### src/rtl/data_path_sink.sv
// Receiving end of the 4-bit data-path bus: selects a source, captures the settled
// value and loads or accumulates it into one of four registers (r3 feeds back to the mux).
module data_path_sink (
    input  logic       clk,
    input  logic       rst,
    input  logic       start,
    input  logic       op,
    input  logic [1:0] src,
    input  logic [1:0] dst,
    input  logic [3:0] data_path,
    output logic [1:0] select,
    output logic       busy,
    output logic       done,
    output logic       carry,
    output logic [3:0] r0,
    output logic [3:0] r1,
    output logic [3:0] r2,
    output logic [3:0] r3
);

    typedef enum logic [1:0] {
        StIdle,
        StSelect,
        StCapture,
        StWrite
    } state_e;

    state_e     state_q, state_d;
    logic       op_q;
    logic [1:0] src_q;
    logic [1:0] dst_q;
    logic [3:0] hold_q;
    logic [3:0] regs_q [0:3];
    logic       carry_q;
    logic       done_q;
    logic [4:0] sum;

    always_comb begin
        state_d = state_q;
        sum     = {1'b0, regs_q[dst_q]} + {1'b0, hold_q};
        case (state_q)
            StIdle:    if (start) state_d = StSelect;
            StSelect:  state_d = StCapture;
            StCapture: state_d = StWrite;
            StWrite:   state_d = StIdle;
            default:   state_d = StIdle;
        endcase
    end

    always_ff @(posedge clk) begin
        if (rst) begin
            state_q <= StIdle;
            op_q    <= 1'b0;
            src_q   <= 2'b00;
            dst_q   <= 2'b00;
            hold_q  <= 4'h0;
            carry_q <= 1'b0;
            done_q  <= 1'b0;
            for (int i = 0; i < 4; i++) begin
                regs_q[i] <= 4'h0;
            end
        end else begin
            state_q <= state_d;
            done_q  <= 1'b0;
            // Fields are latched only on acceptance, so a start while busy cannot disturb them.
            if (state_q == StIdle && start) begin
                op_q  <= op;
                src_q <= src;
                dst_q <= dst;
            end
            if (state_q == StCapture) begin
                hold_q <= data_path;
            end
            if (state_q == StWrite) begin
                done_q <= 1'b1;
                if (op_q) begin
                    regs_q[dst_q] <= sum[3:0];
                    carry_q       <= sum[4];
                end else begin
                    regs_q[dst_q] <= hold_q;
                    carry_q       <= 1'b0;
                end
            end
        end
    end

    // Decoded from registered state only: no combinational path from start.
    assign busy   = (state_q != StIdle);
    assign select = busy ? src_q : 2'b00;
    assign done   = done_q;
    assign carry  = carry_q;
    assign r0     = regs_q[0];
    assign r1     = regs_q[1];
    assign r2     = regs_q[2];
    assign r3     = regs_q[3];

endmodule

### config.mk
export PLATFORM = asap7
export DESIGN_NAME = data_path_sink
export DESIGN_NICKNAME = d
export VERILOG_FILES = /design/src/rtl/data_path_sink.sv
export SDC_FILE = /design/constraint.sdc
export NUM_CORES = 1
export LEC_CHECK = 0
export CAP_MARGIN = 20
export CORE_ASPECT_RATIO = 0.6
export CORE_UTILIZATION = 35
export CORNER = TC
export DETAILED_ROUTE_END_ITERATION = 10
export DONT_BUFFER_PORTS = 1
export HOLD_SLACK_MARGIN = 8.0
export PLACE_DENSITY_LB_ADDON = 0.1
export SLEW_MARGIN = 20
export SYNTH_ARGS = -nofsm -noshare
export SYNTH_HDL_FRONTEND = slang
export SYNTH_SLANG_ARGS = --single-unit
export TNS_END_PERCENT = 30
### constraint.sdc
# times in ps, capacitances in fF
create_clock -name clk -period 354 [get_ports clk]
set_clock_uncertainty 5 [all_clocks]
set_input_delay 17.7 -clock clk [delete_from_list [all_inputs] [get_ports clk]]
set_output_delay 17.7 -clock clk [all_outputs]
set_load 2 [all_outputs]
[Word level (Yosys, flattened, before mapping)]
Memory sizes are Yosys's and may differ from the RTL's. A register that Yosys moved wholly into a read port is not among the register bits.
Index checks and enable logic that the tools add are counted.
Cells by class
  reduce and logical (&&, ||, !) cells: 4
  mux-type cells: 21
  bitwise gates (word level): 1
  $add $sub $neg: 1
  equal/unequal tests: 4
Operators by type and width (number)
  1-bit two-way mux: 13
  2-bit two-way mux: 5
  4-bit two-way mux: 2
  2-bit one-hot mux with 4 select lines: 1
  4-bit by 4-bit adder with 5-bit output: 1
  2-bit equality test, second input constant: 2
  4-bit OR reduction: 1
  2-bit by 1-bit equality test with 1-bit output, second input constant: 1
  2-bit zero test: 1
  2-bit inequality test, second input constant: 1
  2-bit nonzero test: 1
  1-bit logical AND: 1
  1-bit OR: 1
Storage, ports and cells
  output and inout bits: 21
  flip-flop bits (word level): 13
  memories: 1
  bits of input ports: 12
  memory bits (writable): 16
Memories
  regs_q: words 4, width 4, read ports 5, clocked after memory_dff 1, write ports 4, RTL line 33  | logic [3:0] regs_q [0:3];

[Longest topological paths before layout]
  word-level depth: 7
  mapped depth: 10

[Worst setup path after synthesis]
OpenSTA, ideal clock, no wires.
  path type: register -> register
  from: register (tool-made name)
  to: memory regs_q[1][2]
  arrival time: 314.9 ps
  required time: 328.9 ps
  library setup time: 20.1 ps
  stages on the path, launching flop included: 10
  slack: 14.0 ps
  path through: DFFHQNx1 > INVx1 > OA211x2 > OAI21x1 > INVx1 > FAx1 > XNOR2x2 > OR2x2 > XNOR2x2 > AO21x1
RTL lines (RTL line)
  end: declaration: 33

==> summary.md <==
| Metric | Value |
|---|---|
| Syn_area_per_cell | 0.120 um2 |
| Fin crit share | 94.8% |
| Total power density per cell area | 9090 nW/um2 |
| Hold WC Path Type | in2reg |
| CTS max path bufs | 2 |
| Area grow syn2layout | 18.4% |
| Largest net degree at the start of global routing | 18 |
| RSZ-0062 raised after global routing | no |
| DRC errors left | 0 |
| Starting density of the core | 36.4% |
| Detailed Routing Iterations Pass 1 | 2 |
| # rows | 23 |
| Max Fanout on Critical Path | 8 |
| Vias in the first global route | 1,790 |
| Die X | 12.7 um |
| Antenna violation net count after detailed routing | 0 |
| Reg area | 9.05 um2 |
| Post-synthesis cell type count | 28 |
| Core footprint | 66.1 um2 |
| Crit path largest cell delay | 75 ps |
| Share of layout cells above drive strength 1 | 35.3% |
| Worst path slowest cell | DFFHQNx2 |
| Tot GR Track Use | 6.18% |
| Area occupied by multi-input gates | 12.2 um2 |
| PnR Total Power | 0.259 mW |
| WL/cell | 1.73 um |
| Hold Fails Final Rpt | 0 |
| Die H | 8.42 um |
| Yosys reg bits | 31 |
| Detailed placement HPWL | 381 um |
| Commonest non-fill, non-tap cells in the layout | 43 x INVx1, 31 x BUFx2, 30 x DFFHQNx1 |
| Root Buffer | BUFx4 |
| Critical path class | reg2reg |
| DRT Wirelength | 492 um |
| Synth warn | 1 |
| CP Capture Type | flip-flop |
| Mapped Cells | 201 |
| Post-synthesis sequential area ratio | 37.6% |
| Final GP Congestion | 0.531 |
| Most common cell after layout, fill and taps aside | INVx1 |
| Maxcap violations | 0 |
| Cell Chain, Critical Path | NAND2x1 -> OA211x2 -> OAI21x1 -> INVx1 -> FAx1 -> XNOR2x2 -> OR2x2 -> XNOR2x2 -> AO21x1 |
| Min Tclk post-route | 335 ps |
| Global route overflow | 0 |
| Top FF cell, synth | DFFHQNx1 |
| # port buffers | 0 |
| Leak | 26.4 nW |
| Final setup fails | 0 |
| Die area | 107 um2 |
| Initial DRC count | 9 |
| Filler Cells Inserted | 335 |
| Slew HR | 78.0% |
| Delay-heaviest family, CP | XOR/XNOR gates |
| # diodes | 0 |
| Placed cells | 245 |
| CTS H-tree depth | 2 |
| First-pass GRT wire length | 831 um |
| CTS Buf Count | 5 |
| Worst Tran Pin Value | 70.3 ps |
| IO Pins | 33 |
| NumNets Final | 250 |
| Worst setup SP type | flip-flop |
| Vias per cell | 6.42 |
| Worst Path Required | 391 ps |
| Clock slew at reported path FFs | 20 ps |
| Fmax | 2.98 GHz |
| Clock Latency Late Sink | 54 ps |
| Vias post-DR | 1,822 |
| Status | completed |
| Setup TNS | 0 ps |
| Ys async rst share | 0% |
| Critical path buffers and inverters | 1 |
| Syn Nets | 214 |
| TritonCTS clock tree | built |
| Worst EP arrival | 373 ps |
| Post-Syn Area | 24.1 um2 |
| Post-Layout Cell Count | 284 |
| Worst IR drop on VDD | 0.00324 V |
| Sink Count | 31 |
| Final Max Slew Viols | 0 |
| Most common cell on crit path | XNOR2x2 |
| Postcts setup bufs | 0 |
-- synthesized netlist by cell type (all sizes together) (3+ instances only) --
cell / number / area share, %
AND2: 4 / 1.5
AND3: 8 / 2.9
AO21: 23 / 8.5
BUF: 8 / 3.5
DFFHQN: 31 / 38
INV: 44 / 8.1
NAND2: 16 / 5.8
NOR2: 7 / 2.5
OA21: 4 / 1.7
OA211: 18 / 8.7
OR3: 16 / 5.8
OR4: 3 / 1.3
XNOR2: 4 / 2.7
-- routing by layer --
metal / up-vias / part of all wire [%] / track usage, % / wire, um
M1: 737 / - / - / -
M2: 963 / 45 / 14.2 / 219
M3: 93 / 42 / 11.2 / 209
M4: 29 / 7.1 / 2.54 / 35
M5: 0 / 5.7 / 2.40 / 28
M6: 0 / 0 / 0 / 0
M7: - / 0 / 0 / 0
-- through the flow --
stage | hold WS, ps | instance area [um2] | setup WS (ps) | utilization [%]
2_1_floorplan | 31.8 | 24.1 | 14.0 | -
3_3_place_gp | 10.1 | 25.1 | 14.0 | 38.0
3_5_place_dp | 10.3 | 25.1 | 9.78 | 38.0
4_1_cts | 10.5 | 28.5 | 10.6 | 43.1
5_1_grt | 11.5 | 28.5 | 8.85 | 43.1
6_report | 10.4 | 28.5 | 18.5 | 43.1
-- report_power, final --
group | total (mW) | leakage [nW] | switching, mW | internal, mW
clock | 0.0971 | 1.52 | 0.0363 | 0.0608
combinational | 0.0480 | 18.0 | 0.0239 | 0.0241
sequential | 0.114 | 6.91 | 0.00450 | 0.109
-- logic make-up (layout without fill, tap and decap cells) --
| kind of cell | after synthesis | after routing | share of synthesized area [%] |
|---|---|---|---|
| flops | 31 | 31 | 37.6 |
| buf+inv | 52 | 89 | 11.6 |
| fa+ha+maj | 3 | 3 | 1.94 |
| simple gates | 55 | 55 | 20.2 |
| xor+xnor | 4 | 4 | 2.73 |
| compound gates | 56 | 56 | 26.0 |
-- cell type report --
cell class / count / area share (%)
clock buffer: 8 / 3.94
inverter: 44 / 6.81
multi-input combinational: 118 / 43.0
sequential: 31 / 31.8
tap: 46 / 4.71
timing repair buffer: 37 / 9.77
-- path summary, 6_finish.rpt --
kind	startpoint	endpoint	slack [ps]	depth (start not counted)
worst min register to register	carry	carry	62	2
worst max-delay path	flip-flop	regs_q[0][2]	19	9
worst max register to register	flip-flop	regs_q[0][2]	19	9
worst min-delay path	rst	state_q[1]	10	3
-- sequential cells by signal, summed over array words and instances, names as in the netlist, named ones only --
| register | flops |
|---|---|
| op_q | 1 |
| src_q | 2 |
| state_q | 2 |
| hold_q | 4 |
| regs_q | 16 |
| dst_q | 2 |
| done | 1 |
| carry | 1 |
-- worst register-to-register path, stage by stage, from the launching register on --
cell and delay, ps:
DFFHQNx2 75, NAND2x1 12, OA211x2 39, OAI21x1 17, INVx1 17, FAx1 37, XNOR2x2 45, OR2x2 23
XNOR2x2 32, AO21x1 21
-- what timing repair did --
action                                  CTS  global route
endpoints found under the setup margin    0             1
resized for setup                         0             1
hold buffers                             31             0
hold endpoints to repair                 29             0
(Power assumes the default switching activity.)
